## config.mk

```make
export PLATFORM = asap7
export DESIGN_NAME = ahb2apb_mux_bridge
export DESIGN_NICKNAME = d
export VERILOG_FILES = /design/src/rtl/ahb2apb_mux_bridge.sv
export SDC_FILE = /design/constraint.sdc
export NUM_CORES = 1
export LEC_CHECK = 0
export BUFFER_PORTS_ARGS = -buffer_cell BUFx2_ASAP7_75t_R
export CAP_MARGIN = 0
export CORE_MARGIN = 2.5
export CORE_UTILIZATION = 46
export CORNER = TC
export CTS_CLUSTER_SIZE = 16
export DETAILED_ROUTE_END_ITERATION = 12
export GPL_TIMING_DRIVEN = 0
export PLACE_DENSITY = 0.86
export SYNTH_ARGS = -nofsm -noshare
export SYNTH_HDL_FRONTEND = slang
export SYNTH_SLANG_ARGS = --single-unit
```

## constraint.sdc

```tcl
# times in ps, capacitances in fF
create_clock -name HCLK -period 290 [get_ports HCLK]
set_clock_uncertainty 10 [all_clocks]
set_input_delay 14.5 -clock HCLK [delete_from_list [all_inputs] [get_ports HCLK]]
set_output_delay 14.5 -clock HCLK [all_outputs]
set_load 10 [all_outputs]
```

## src/rtl/ahb2apb_mux_bridge.sv

```systemverilog
// AHB-Lite to APB4 bridge: decodes NUM_PSEL slaves, PCLKEN-stepped APB, PSLVERR -> two-cycle ERROR.
// Latency: 3 AHB wait states minimum (PCLKEN=1, PREADY=1); backpressure via HREADYOUT held low.
module ahb2apb_mux_bridge #(
   parameter int ADDRWIDTH = 16,
   parameter int DATAWIDTH = 32,
   parameter int NUM_PSEL  = 4,
   parameter int PSEL_LSB  = 12
) (
   input  logic                          HCLK,
   input  logic                          HRESETn,
   input  logic                          HSEL,
   input  logic [ADDRWIDTH-1:0]          HADDR,
   input  logic [1:0]                    HTRANS,
   input  logic                          HWRITE,
   input  logic [2:0]                    HSIZE,
   input  logic [3:0]                    HPROT,
   input  logic [DATAWIDTH-1:0]          HWDATA,
   input  logic                          HREADY,
   output logic                          HREADYOUT,
   output logic [DATAWIDTH-1:0]          HRDATA,
   output logic                          HRESP,
   input  logic                          PCLKEN,
   output logic [NUM_PSEL-1:0]           PSEL,
   output logic                          PENABLE,
   output logic [ADDRWIDTH-1:0]          PADDR,
   output logic                          PWRITE,
   output logic [DATAWIDTH-1:0]          PWDATA,
   output logic [DATAWIDTH/8-1:0]        PSTRB,
   output logic [2:0]                    PPROT,
   input  logic [NUM_PSEL-1:0]           PREADY,
   input  logic [NUM_PSEL-1:0]           PSLVERR,
   input  logic [NUM_PSEL*DATAWIDTH-1:0] PRDATA,
   output logic                          APBACTIVE
);
   localparam int SW = DATAWIDTH / 8;
   localparam int K  = $clog2(SW);
   localparam int IW = (NUM_PSEL > 1) ? $clog2(NUM_PSEL) : 1;

   typedef enum logic [2:0] {IDLE, WAIT, SETUP, ACCESS, ERR1, ERR2} state_t;

   state_t                 state, nxt;
   logic [ADDRWIDTH-1:0]   addr_q;
   logic                   write_q;
   logic [2:0]             size_q;
   logic [1:0]             prot_q;
   logic [IW-1:0]          idx_q;
   logic                   valid, idx_ok, done, sel_err;
   logic [SW-1:0]          strb;
   logic                   unused_ok;

   assign unused_ok = &{1'b0, HPROT[3:2]};
   assign valid     = HSEL & ((HTRANS == 2'b10) | (HTRANS == 2'b11)) & HREADY;
   assign idx_ok    = 32'(idx_q) < NUM_PSEL;
   assign done      = PCLKEN & PREADY[idx_q];
   assign sel_err   = PSLVERR[idx_q];

   always_comb begin
      nxt = state;
      case (state)
         IDLE:    if (valid) nxt = WAIT;
         WAIT:    if (!idx_ok) nxt = ERR1;
                  else if (PCLKEN) nxt = SETUP;
         SETUP:   if (PCLKEN) nxt = ACCESS;
         ACCESS:  if (done) nxt = sel_err ? ERR1 : IDLE;
         ERR1:    nxt = ERR2;
         ERR2:    nxt = valid ? WAIT : IDLE;
         default: nxt = IDLE;
      endcase
   end

   // Strobes follow the AHB size/alignment of the captured address phase.
   always_comb begin
      strb = '1;
      case (size_q)
         3'd0: strb = SW'(1) << addr_q[K-1:0];
         3'd1: strb = SW'(3) << {addr_q[K-1:1], 1'b0};
         3'd2: if (SW == 8) strb = SW'(4'hF) << {addr_q[K-1], 2'b00};
         default: ;
      endcase
      if (!write_q) strb = '0;
   end

   always_ff @(posedge HCLK or negedge HRESETn) begin
      if (!HRESETn) begin
         state     <= IDLE;
         addr_q    <= '0;
         write_q   <= 1'b0;
         size_q    <= '0;
         prot_q    <= '0;
         idx_q     <= '0;
         HREADYOUT <= 1'b1;
         HRESP     <= 1'b0;
         HRDATA    <= '0;
         PSEL      <= '0;
         PENABLE   <= 1'b0;
         PADDR     <= '0;
         PWRITE    <= 1'b0;
         PWDATA    <= '0;
         PSTRB     <= '0;
         PPROT     <= '0;
         APBACTIVE <= 1'b0;
      end else begin
         state     <= nxt;
         APBACTIVE <= (nxt != IDLE);
         HREADYOUT <= (nxt == IDLE) || (nxt == ERR2);
         HRESP     <= (nxt == ERR1) || (nxt == ERR2);
         PENABLE   <= (nxt == ACCESS);
         PSEL      <= ((nxt == SETUP) || (nxt == ACCESS)) ? (NUM_PSEL'(1) << idx_q) : '0;
         if (((state == IDLE) || (state == ERR2)) && valid) begin
            addr_q  <= HADDR;
            write_q <= HWRITE;
            size_q  <= HSIZE;
            prot_q  <= HPROT[1:0];
            idx_q   <= HADDR[PSEL_LSB +: IW];
         end
         // APB address/control only move on entry to SETUP, so they stay put through ACCESS.
         if ((state == WAIT) && idx_ok && PCLKEN) begin
            PADDR  <= {addr_q[ADDRWIDTH-1:2], 2'b00};
            PWRITE <= write_q;
            PWDATA <= HWDATA;
            PSTRB  <= strb;
            PPROT  <= {~prot_q[0], 1'b0, prot_q[1]};
         end
         if ((state == ACCESS) && done && (!write_q || sel_err))
            HRDATA <= PRDATA[idx_q*DATAWIDTH +: DATAWIDTH];
      end
   end
endmodule

```

==> results.sh, run 1 <==
export IMPL_status="complete, but fails checks"
export IMPL_violations="hold timing, setup timing"
export IMPL_cts_sinks=117
export IMPL_core_um2=201.7
export IMPL_ys_seq_elements=117
export IMPL_grt_pass1_vias=9476
export IMPL_grt_max_degree=44
export IMPL_worstSetupPathType="reg -> reg"
export IMPL_maxSlewViolCount=0
export IMPL_vias=11800
export IMPL_path_buf_inv=2
export IMPL_leakagePower_nw=129.4
export IMPL_ys_types=29
export IMPL_finalCritPeriodShare=1.062
export IMPL_wl_per_cell_um=2.647
export IMPL_route_detailed_drc=0
export IMPL_finalSetupViolCount=31
export IMPL_hpwl_mm=2.451
export IMPL_hold_path_class="in -> reg"
export IMPL_syn2layout_area_growth_pct=74.38
export IMPL_place_area_um2=126.2
export IMPL_finalCriticalPeriod_ps=308.1
export IMPL_peakVddDrop_mv=8.559
export IMPL_fp_dieW_um=19.43
export IMPL_fp_row_count=52
export IMPL_dp_slack_ps=-22.91
export IMPL_grt_setup_unrepaired="yes"
export IMPL_finish_instance_area_um2=167.0
export IMPL_synthAdderAreaFrac=0
export IMPL_netlist_area_um2=95.78
export IMPL_wl_m4_um=785
export IMPL_layout_drive_gt1_share=0.5984
export IMPL_worstSetupStartpointType="register"
export IMPL_slowest_delay_ps=69
export IMPL_synth_comb_area_leader="compound AO/OA/AOI/OAI gates"
export IMPL_timing_hold_ws_ps=-0.5871
export IMPL_drt_total_wl_mm=4.605
export IMPL_crit_fanout=5
export IMPL_port_buffers=288
export IMPL_critical_path_slowest_cell="DFFASRHQNx1"
export IMPL_drt_iter0_drc=412
export IMPL_synth_xor_area_share=0.003349
export IMPL_die_area_um2=377.5
export IMPL_wl_m3_mm=2.220
export IMPL_final_hold_violation_count=1
export IMPL_layout_common_cells="BUFx2, INVx1, DFFASRHQNx1, TIEHIx1, NAND2x1"
export IMPL_initial_utilization=0.4749
export IMPL_clk_latency_ps=83
export IMPL_synth_area_per_cell_um2=0.1303
export IMPL_dp_cells=1248
export IMPL_firstDrtPassIters=4
export IMPL_grtUsageTotal=0.1121
export IMPL_end_kind="register"
export IMPL_diodes=0
export IMPL_final_common_cell="BUFx2"
export IMPL_cts_tree="done"
export IMPL_crit_chain="BUFx6f > NAND2x1 > OA211x2 > OA21x2 > BUFx3 > OR5x1 > OAI21x1"
export IMPL_synthSimpleGateAreaFrac=0.1920
export IMPL_ant_nets=0
export IMPL_grt_pass1_wl_mm=5.348
export IMPL_clk_pin_slew_ps=16
export IMPL_grt_ovfl_total=0
export IMPL_critPathRequiredTime_ps=341
export IMPL_path_delay_family="compound AO/OA/AOI/OAI gates"
export IMPL_nets=1822
export IMPL_cts_buffers=17
export IMPL_maxCapViolCount=0
export IMPL_worst_slew_pin_transition_ps=63.62
export IMPL_die_y_um=19.43
export IMPL_setup_slack_ps=-18.07
export IMPL_synth_compound_area_share=0.2105
export IMPL_slew_headroom=0.8012
export IMPL_synthCells=735
export IMPL_clockBufferDepth=2
export IMPL_htree_levels=4
export IMPL_synth_warnings=1
export IMPL_layout_cells_non_filler=1740
export IMPL_drt_vias_per_instance=6.782
export IMPL_globalplace_congestion=0.5603
export IMPL_power_density_nw_per_um2=23350
export IMPL_crit_arrival_ps=359
export IMPL_yosysSeqAreaShare=0.4631
export IMPL_root_buffer="BUFx4"
export IMPL_ios=295
export IMPL_fmax_mhz=3246
export IMPL_wl_m2_mm=1.176
[worst reg2reg max path, stage by stage, from the launching register on]
cell and delay (ps):
DFFASRHQNx1 69, BUFx6f 27, NAND2x1 10, OA211x2 38, OA21x2 39, BUFx3 30, OR5x1 51, OAI21x1 13
[power breakdown]
| part | leakage (nW) | switching, mW | internal, mW |
|---|---|---|---|
| sequential | 20.4 | 0.156 | 0.812 |
| clock | 7.31 | 0.250 | 0.295 |
| combinational | 102 | 1.50 | 0.884 |
[what timing repair did]
| action | 4_1_cts | 5_1_grt |
|---|---|---|
| pin swaps | 4 | 6 |
| endpoints found under the setup margin | 32 | 58 |
| resized for setup | 23 | 18 |
| hold buffers | 260 | 185 |
| setup buffers | 6 | 3 |
| cloned | 6 | 0 |
| hold endpoints to repair | 206 | 67 |
[worst paths after layout]
check | from | endpoint | slack [ps] | depth (start not counted)
worst max-delay path | addr_q[13] | HRDATA[14] | -18 | 7
worst min-delay path | PRDATA[102] | HRDATA[6] | -0.6 | 6
worst max register to register | addr_q[13] | HRDATA[14] | -18 | 7
worst min register to register | HRDATA[4] | HRDATA[4] | 46 | 1
max in group asynchronous | HRESETn | HREADYOUT | 158 | 8
min in group asynchronous | HRESETn | HRDATA[27] | 9 | 7
[through the flow]
step | TNS, ps | util | power, mW | hold slack (ps)
2_1_floorplan | 0 | - | 2.620 | -22.17
3_3_place_gp | -634.3 | 0.6197 | 3.037 | 29.10
3_5_place_dp | -653.4 | 0.6257 | 3.060 | -1.851
4_1_cts | -220.0 | 0.7572 | 3.719 | -22.30
5_1_grt | -537.2 | 0.8282 | 3.972 | -1.560
6_report | -315.6 | 0.8282 | 3.899 | -0.5871
[state kept, by name, summed over array words and instances, names as in the netlist, 3 cells and up]
register,cells
PWDATA,32
addr_q,16
HRDATA,32
PADDR,14
size_q,3
PSTRB,4
PSEL,4
[layout make-up]
class	instances	area (um2)
Inverter	168	7.407
Clock inverter	13	2.231
Multi-Input combinational cell	390	39.18
Timing Repair Buffer	750	56.16
Clock buffer	19	3.747
Buffer	59	5.657
Sequential cell	117	44.35
Fill cell	693	34.66
Tie cell	120	5.249
Tap cell	104	3.033
[cells by family after synthesis]
kind of cell | Yosys count
compound gates | 189
xor+xnor | 2
buf+inv | 227
simple gates | 198
flops | 117
other cells | 2
[synth_stat cells]
cell,instances,area share
NAND2x1,87,0.079
AO21x1,59,0.054
AND2x2,38,0.035
XNOR2x2,2,0.0033
AND3x1,7,0.0064
TIELOx1,1,0.00046
BUFx4f,1,0.0012
AND4x1,1,0.0011
OAI21x1,33,0.040
OR3x1,5,0.0046
OA211x2,69,0.084
INVx1,167,0.076
NOR3x1,1,0.0017
AOI22x1,1,0.0015
OR4x1,1,0.0011
AND5x1,1,0.0012
AOI21x1,1,0.0012
TIEHIx1,1,0.00046
BUFx3,7,0.0064
INVx2,1,0.00061
BUFx2,42,0.032
OA21x2,21,0.022
OR5x1,32,0.039
OR2x2,1,0.00091
NOR2x1,24,0.022
DFFASRHQNx1,117,0.46
BUFx6f,9,0.014
OAI22x1,4,0.0061
AO32x1,1,0.0012
[per-layer routing]
metal	track usage	vias to the layer above	share of wire
M1	-	4025	-
M5	0.05028	6	0.091
M2	0.2026	5982	0.26
M4	0.07576	299	0.17
M6	0	4	0
M3	0.2229	1485	0.48
M7	0	-	0
No activity file was read; power rests on OpenSTA's default activity.
==> run 2, diff against run 1 <==
- CORE_ASPECT_RATIO: unset -> 0.9
- RECOVER_POWER: unset -> 100
==> results.sh, run 2 (synthesis gave the netlist of run 1 again) <==
export IMPL_route_detailed_drc=0
export IMPL_maxSlewViolCount=0
export IMPL_fillCellCount=708
export IMPL_grt_max_degree=49
export IMPL_critPathLaunch="addr_q[13]"
export IMPL_drt_total_wl_mm=4.331
export IMPL_worstSetupPathType="reg -> reg"
export IMPL_cts_sinks=117
export IMPL_ant_nets=0
export IMPL_port_buffers=288
export IMPL_peakVddDrop_mv=12.63
export IMPL_fp_dieW_um=20.21
export IMPL_clockBufferDepth=2
export IMPL_dp_slack_ps=-32.89
export IMPL_grt_pass1_vias=9543
export IMPL_sw_frac_of_total=0.4812
export IMPL_diodes=0
export IMPL_crit_arrival_ps=354
export IMPL_ios=295
export IMPL_violations="setup timing"
export IMPL_r2r_end="HRDATA[17]"
export IMPL_setup_slack_ps=-12.55
export IMPL_p_int_mw=2.005
export IMPL_finalCritPeriodShare=1.043
export IMPL_hpwl_mm=2.470
export IMPL_drt_iter0_drc=302
export IMPL_core_um2=200.0
export IMPL_initial_utilization=0.4788
export IMPL_vias=11450
export IMPL_leakagePower_nw=125.9
export IMPL_maxCapViolCount=0
export IMPL_finalCriticalPeriod_ps=302.6
export IMPL_finalSetupViolCount=32
export IMPL_grtUsageTotal=0.1122
export IMPL_critPathRequiredTime_ps=342
export IMPL_globalplace_congestion=0.5784
export IMPL_layout_common_cells="BUFx2, INVx1, DFFASRHQNx1, TIEHIx1, NAND2x1"
export IMPL_firstDrtPassIters=4
export IMPL_power_total_mw=3.865
export IMPL_end_kind="register"
export IMPL_grt_setup_unrepaired="yes"
export IMPL_crit_fanout=7
export IMPL_fmax_mhz=3305
export IMPL_power_frac_comb=0.607
export IMPL_grt_pass1_wl_mm=5.285
export IMPL_die_y_um=18.69
export IMPL_grt_ovfl_total=0
export IMPL_power_density_nw_per_um2=23550
export IMPL_p_switching_mw=1.860
export IMPL_drt_vias_per_instance=6.664
export IMPL_die_area_um2=377.7
export IMPL_r2r_start="addr_q[13]"
export IMPL_timing_setup_tns_ps=-177.8
export IMPL_cts_tree="done"
export IMPL_root_buffer="BUFx4"
export IMPL_worstSetupStartpointType="register"
export IMPL_nets=1806
export IMPL_final_common_cell="BUFx2"
export IMPL_status="complete, but fails checks"
export IMPL_clk_latency_ps=83
export IMPL_worst_slew_pin_transition_ps=191.0
export IMPL_place_area_um2=125.7
export IMPL_fp_row_count=49
export IMPL_layout_drive_gt1_share=0.5944
export IMPL_htree_levels=4
export IMPL_wl_per_cell_um=2.521
export IMPL_syn2layout_area_growth_pct=71.38
export IMPL_hold_path_class="in -> reg"
export IMPL_final_util=0.8206
export IMPL_final_hold_violation_count=0
export IMPL_power_frac_seq=0.249
export IMPL_rr_worst_depth=7
export IMPL_slew_headroom=0.4031
export IMPL_seq_area_um2=44.35
export IMPL_top_regs="HRDATA: 32 flops, PWDATA: 32 flops, addr_q: 16 flops"
export IMPL_clk_pin_slew_ps=15
export IMPL_multi_input_area_um2=39.18
export IMPL_critPathCapture="HRDATA[17]"
export IMPL_cts_buffers=17
export IMPL_rrSetupSlack_ps=-13
export IMPL_clock_power_share=0.144
export IMPL_finish_instance_area_um2=164.1
==> run 2: changes by cell type in the layout (fill, tap and decap cells not counted) <==
cell          change
INVx2             +1
INVx5             -1
BUFx3             -2
BUFx2             -7
BUFx24            -2
BUFx16f           -1
CKINVDCx6p67      -2
INVx3             -1
BUFx6f            -4
BUFx10            +2
BUFx8             +1
==> run 2: metrics by stage <==
step,instances,hold slack [ps]
finish,1718,2.728
global route,1718,0.2144
CTS,1543,-21.67
detailed placement,1241,20.20
global placement,1239,29.14
floorplan,853,-22.17
==> run 2: metal layers <==
layer  GRT usage  routed length (um)  share of wire  up-vias
M7             0                   3        0.00069        -
M6             0                   0              0        2
M5       0.06205                 398          0.092        2
M4       0.06532                 671           0.15      281
M3        0.2254                2148           0.50     1358
M2        0.1994                1108           0.26     5811
M1             -                   -              -     3994
==> run 2: worst max-delay path: stages (launching register included) <==
cell	delay [ps]
DFFASRHQNx1	63
BUFx6f	26
NAND2x1	9
OA211x2	39
OA21x2	39
BUFx3	29
OR5x1	51
OAI21x1	12
==> run 2: power by group through the flow <==
| stage | Sequential, mW | Combinational (mW) | Clock (mW) |
|---|---|---|---|
| CTS | 0.949 | 2.23 | 0.553 |
| global route | 0.971 | 2.40 | 0.575 |
| detailed placement | 0.959 | 2.10 | 0 |
| global placement | 0.957 | 2.08 | 0 |
| floorplan | 0.942 | 1.68 | 0 |
| finish | 0.962 | 2.35 | 0.558 |
==> run 2: repair_timing <==
| item | 4_1_cts | 5_1_grt |
|---|---|---|
| setup buffers | 7 | 0 |
| endpoints found under the hold margin | 159 | 68 |
| cloned | 4 | 1 |
| setup endpoints to repair | 34 | 56 |
| pin swaps | 1 | 2 |
| hold buffers | 259 | 174 |
| gates resized for setup | 16 | 17 |
==> run 2: layout make-up <==
cell class / count / area share
timing repair buffer: 734 / 0.3281
tie: 120 / 0.03198
tap: 98 / 0.01741
multi-input combinational: 390 / 0.2387
clock buffer: 22 / 0.02638
inverter: 168 / 0.04503
clock inverter: 10 / 0.008705
buffer: 59 / 0.03349
sequential: 117 / 0.2702
==> run 2: worst min path at each step <==
stage | startpoint | end | slack [ps] | cells past startpoint
global route | PRDATA[119] | HRDATA[23] | 0.2 | 6
CTS | PRDATA[38] | HRDATA[6] | -22 | 5
detailed placement | HRESETn | addr_q[5] | 20 | 1
global placement | HADDR[6] | addr_q[6] | 29 | 2
floorplan | HRESETn | HREADYOUT | -22 | 0
finish | PRDATA[91] | HRDATA[27] | 3 | 6
==> run 3, diff against run 2 <==
- CORE_UTILIZATION: 46 -> 55
- CTS_BUF_LIST: unset -> BUFx16f_ASAP7_75t_R
- PLACE_DENSITY: 0.86 -> 0.95
- clock period: 290 -> 355 ps (I/O delays scaled with it)
==> results.sh, run 3 (synthesis gave the netlist of run 1 again) <==
export IMPL_status="completed"
export IMPL_worst_slew_pin_transition_ps=198.8
export IMPL_layout_common_cells="BUFx2, INVx1, DFFASRHQNx1, TIEHIx1, NAND2x1"
export IMPL_critPathRequiredTime_ps=378
export IMPL_fp_dieW_um=18.91
export IMPL_critPathCapture="HRDATA[30]"
export IMPL_wl_m3_mm=1.501
export IMPL_grt_ovfl_total=0
export IMPL_seq_area_um2=44.35
export IMPL_htree_levels=4
export IMPL_port_buffers=288
export IMPL_wl_m2_um=882
export IMPL_place_area_um2=125.3
export IMPL_drt_total_wl_mm=3.318
export IMPL_nets=1440
export IMPL_finish_instance_area_um2=136.6
export IMPL_dp_cells=1233
export IMPL_crit_chain="BUFx2 > NAND2x1 > OA211x2 > OA21x2 > NOR3x1 > BUFx6f > OAI21x1"
export IMPL_slew_headroom=0.3789
export IMPL_layout_cells_non_filler=1341
export IMPL_fmax_mhz=3051
export IMPL_initial_utilization=0.5702
export IMPL_r2r_end="HRDATA[30]"
export IMPL_grt_pass1_wl_mm=4.864
export IMPL_dp_slack_ps=39.15
export IMPL_slowest_delay_ps=66
export IMPL_grt_pass1_vias=8633
export IMPL_maxSlewViolCount=0
export IMPL_clk_latency_ps=59
export IMPL_leakagePower_nw=99.71
export IMPL_drt_vias_per_instance=6.744
export IMPL_power_density_nw_per_um2=22350
export IMPL_crit_arrival_ps=351
export IMPL_wl_per_cell_um=2.474
export IMPL_fp_row_count=45
export IMPL_core_um2=168.0
export IMPL_vias=9044
export IMPL_finalCriticalPeriod_ps=327.8
export IMPL_final_common_cell="BUFx2"
export IMPL_top_regs="HRDATA: 32 flops, PWDATA: 32 flops, addr_q: 16 flops"
export IMPL_cts_sinks=117
export IMPL_die_y_um=17.52
export IMPL_critPathLaunch="addr_q[13]"
export IMPL_layout_drive_gt1_share=0.4708
export IMPL_grtUsageTotal=0.1180
export IMPL_timing_setup_tns_ps=0
export IMPL_globalplace_congestion=0.5821
export IMPL_finalCritPeriodShare=0.9233
export IMPL_final_hold_violation_count=0
export IMPL_root_buffer="BUFx16f"
export IMPL_grt_max_degree=45
export IMPL_worstSetupStartpointType="register"
export IMPL_route_detailed_drc=0
export IMPL_peakVddDrop_mv=7.049
export IMPL_multi_input_area_um2=38.87
export IMPL_grt_setup_unrepaired="no"
export IMPL_rrSetupSlack_ps=27
export IMPL_rr_worst_depth=7
export IMPL_cts_tree="done"
export IMPL_clk_pin_slew_ps=11
export IMPL_crit_fanout=10
export IMPL_syn2layout_area_growth_pct=42.58
export IMPL_die_area_um2=331.2
export IMPL_setup_slack_ps=27.22
export IMPL_r2r_start="addr_q[13]"
export IMPL_ant_nets=0
export IMPL_hpwl_mm=2.468
export IMPL_ios=295
export IMPL_worstSetupPathType="reg -> reg"
export IMPL_finalSetupViolCount=0
export IMPL_firstDrtPassIters=4
export IMPL_cts_buffers=17
export IMPL_critical_path_slowest_cell="DFFASRHQNx1"
export IMPL_wl_m4_um=557
export IMPL_end_kind="register"
export IMPL_clockBufferDepth=2
export IMPL_fillCellCount=722
export IMPL_timing_hold_ws_ps=3.940
export IMPL_maxCapViolCount=0
export IMPL_drt_iter0_drc=245
export IMPL_hold_path_class="in -> reg"
export IMPL_diodes=0
==> run 3: cell types whose count changed in the layout (fill, tap and decap cells not counted), sizes merged <==
cell	change
CKINVDC	-2
OA21	-1
INV	+4
BUF	-370
==> run 3: worst min-delay path by stage <==
stage	startpoint	to	slack (ps)	cells past startpoint
after floorplan	HRESETn	HREADYOUT	-19	0
after global placement	HADDR[4]	addr_q[4]	32	2
after detailed placement	HRESETn	HRDATA[15]	28	1
after CTS	HSIZE[1]	size_q[1]	1	4
after global routing	HWDATA[21]	PWDATA[21]	3	4
final	HADDR[4]	addr_q[4]	4	4
==> run 3: timing repair <==
item | CTS | global route
hold endpoints to repair | 88 | 0
hold buffers | 79 | 0
resized for setup | 0 | 0
setup endpoints to repair | 0 | 0
setup buffers | 0 | 0
==> run 3: area by class of cell <==
cell class,count,area share
Sequential cell,117,0.3248
Buffer,59,0.03577
Tie cell,120,0.03844
Multi-Input combinational cell,389,0.2846
Tap cell,90,0.01922
Clock buffer,17,0.03993
Timing Repair Buffer,369,0.1970
Clock inverter,12,0.006299
Inverter,168,0.05392
==> run 3: per-stage QoR <==
| step | utilization | power, mW |
|---|---|---|
| after global routing | 0.8130 | 3.130 |
| after floorplan | - | 2.141 |
| after CTS | 0.8181 | 3.043 |
| after detailed placement | 0.7462 | 2.498 |
| after global placement | 0.7416 | 2.474 |
| final | 0.8130 | 3.051 |
==> run 3: critical path: cells and delay by family, from the launching register on <==
family | cells | cell delay (ps)
buf+inv | 2 | 76
flops | 1 | 66
simple gates | 2 | 61
compound gates | 3 | 84
==> run 3: power by group <==
group	internal [mW]	total, mW	switching, mW
sequential	0.666	0.784	0.118
combinational	0.608	1.74	1.13
clock	0.337	0.528	0.191
==> run 3: per-layer routing <==
| metal | global-route usage | part of all wire | up-vias |
|---|---|---|---|
| M7 | 0 | 0 | - |
| M6 | 0 | 0 | 0 |
| M5 | 0.07934 | 0.11 | 0 |
| M4 | 0.07366 | 0.17 | 229 |
| M3 | 0.2269 | 0.45 | 933 |
| M2 | 0.2049 | 0.27 | 4625 |
| M1 | - | - | 3257 |
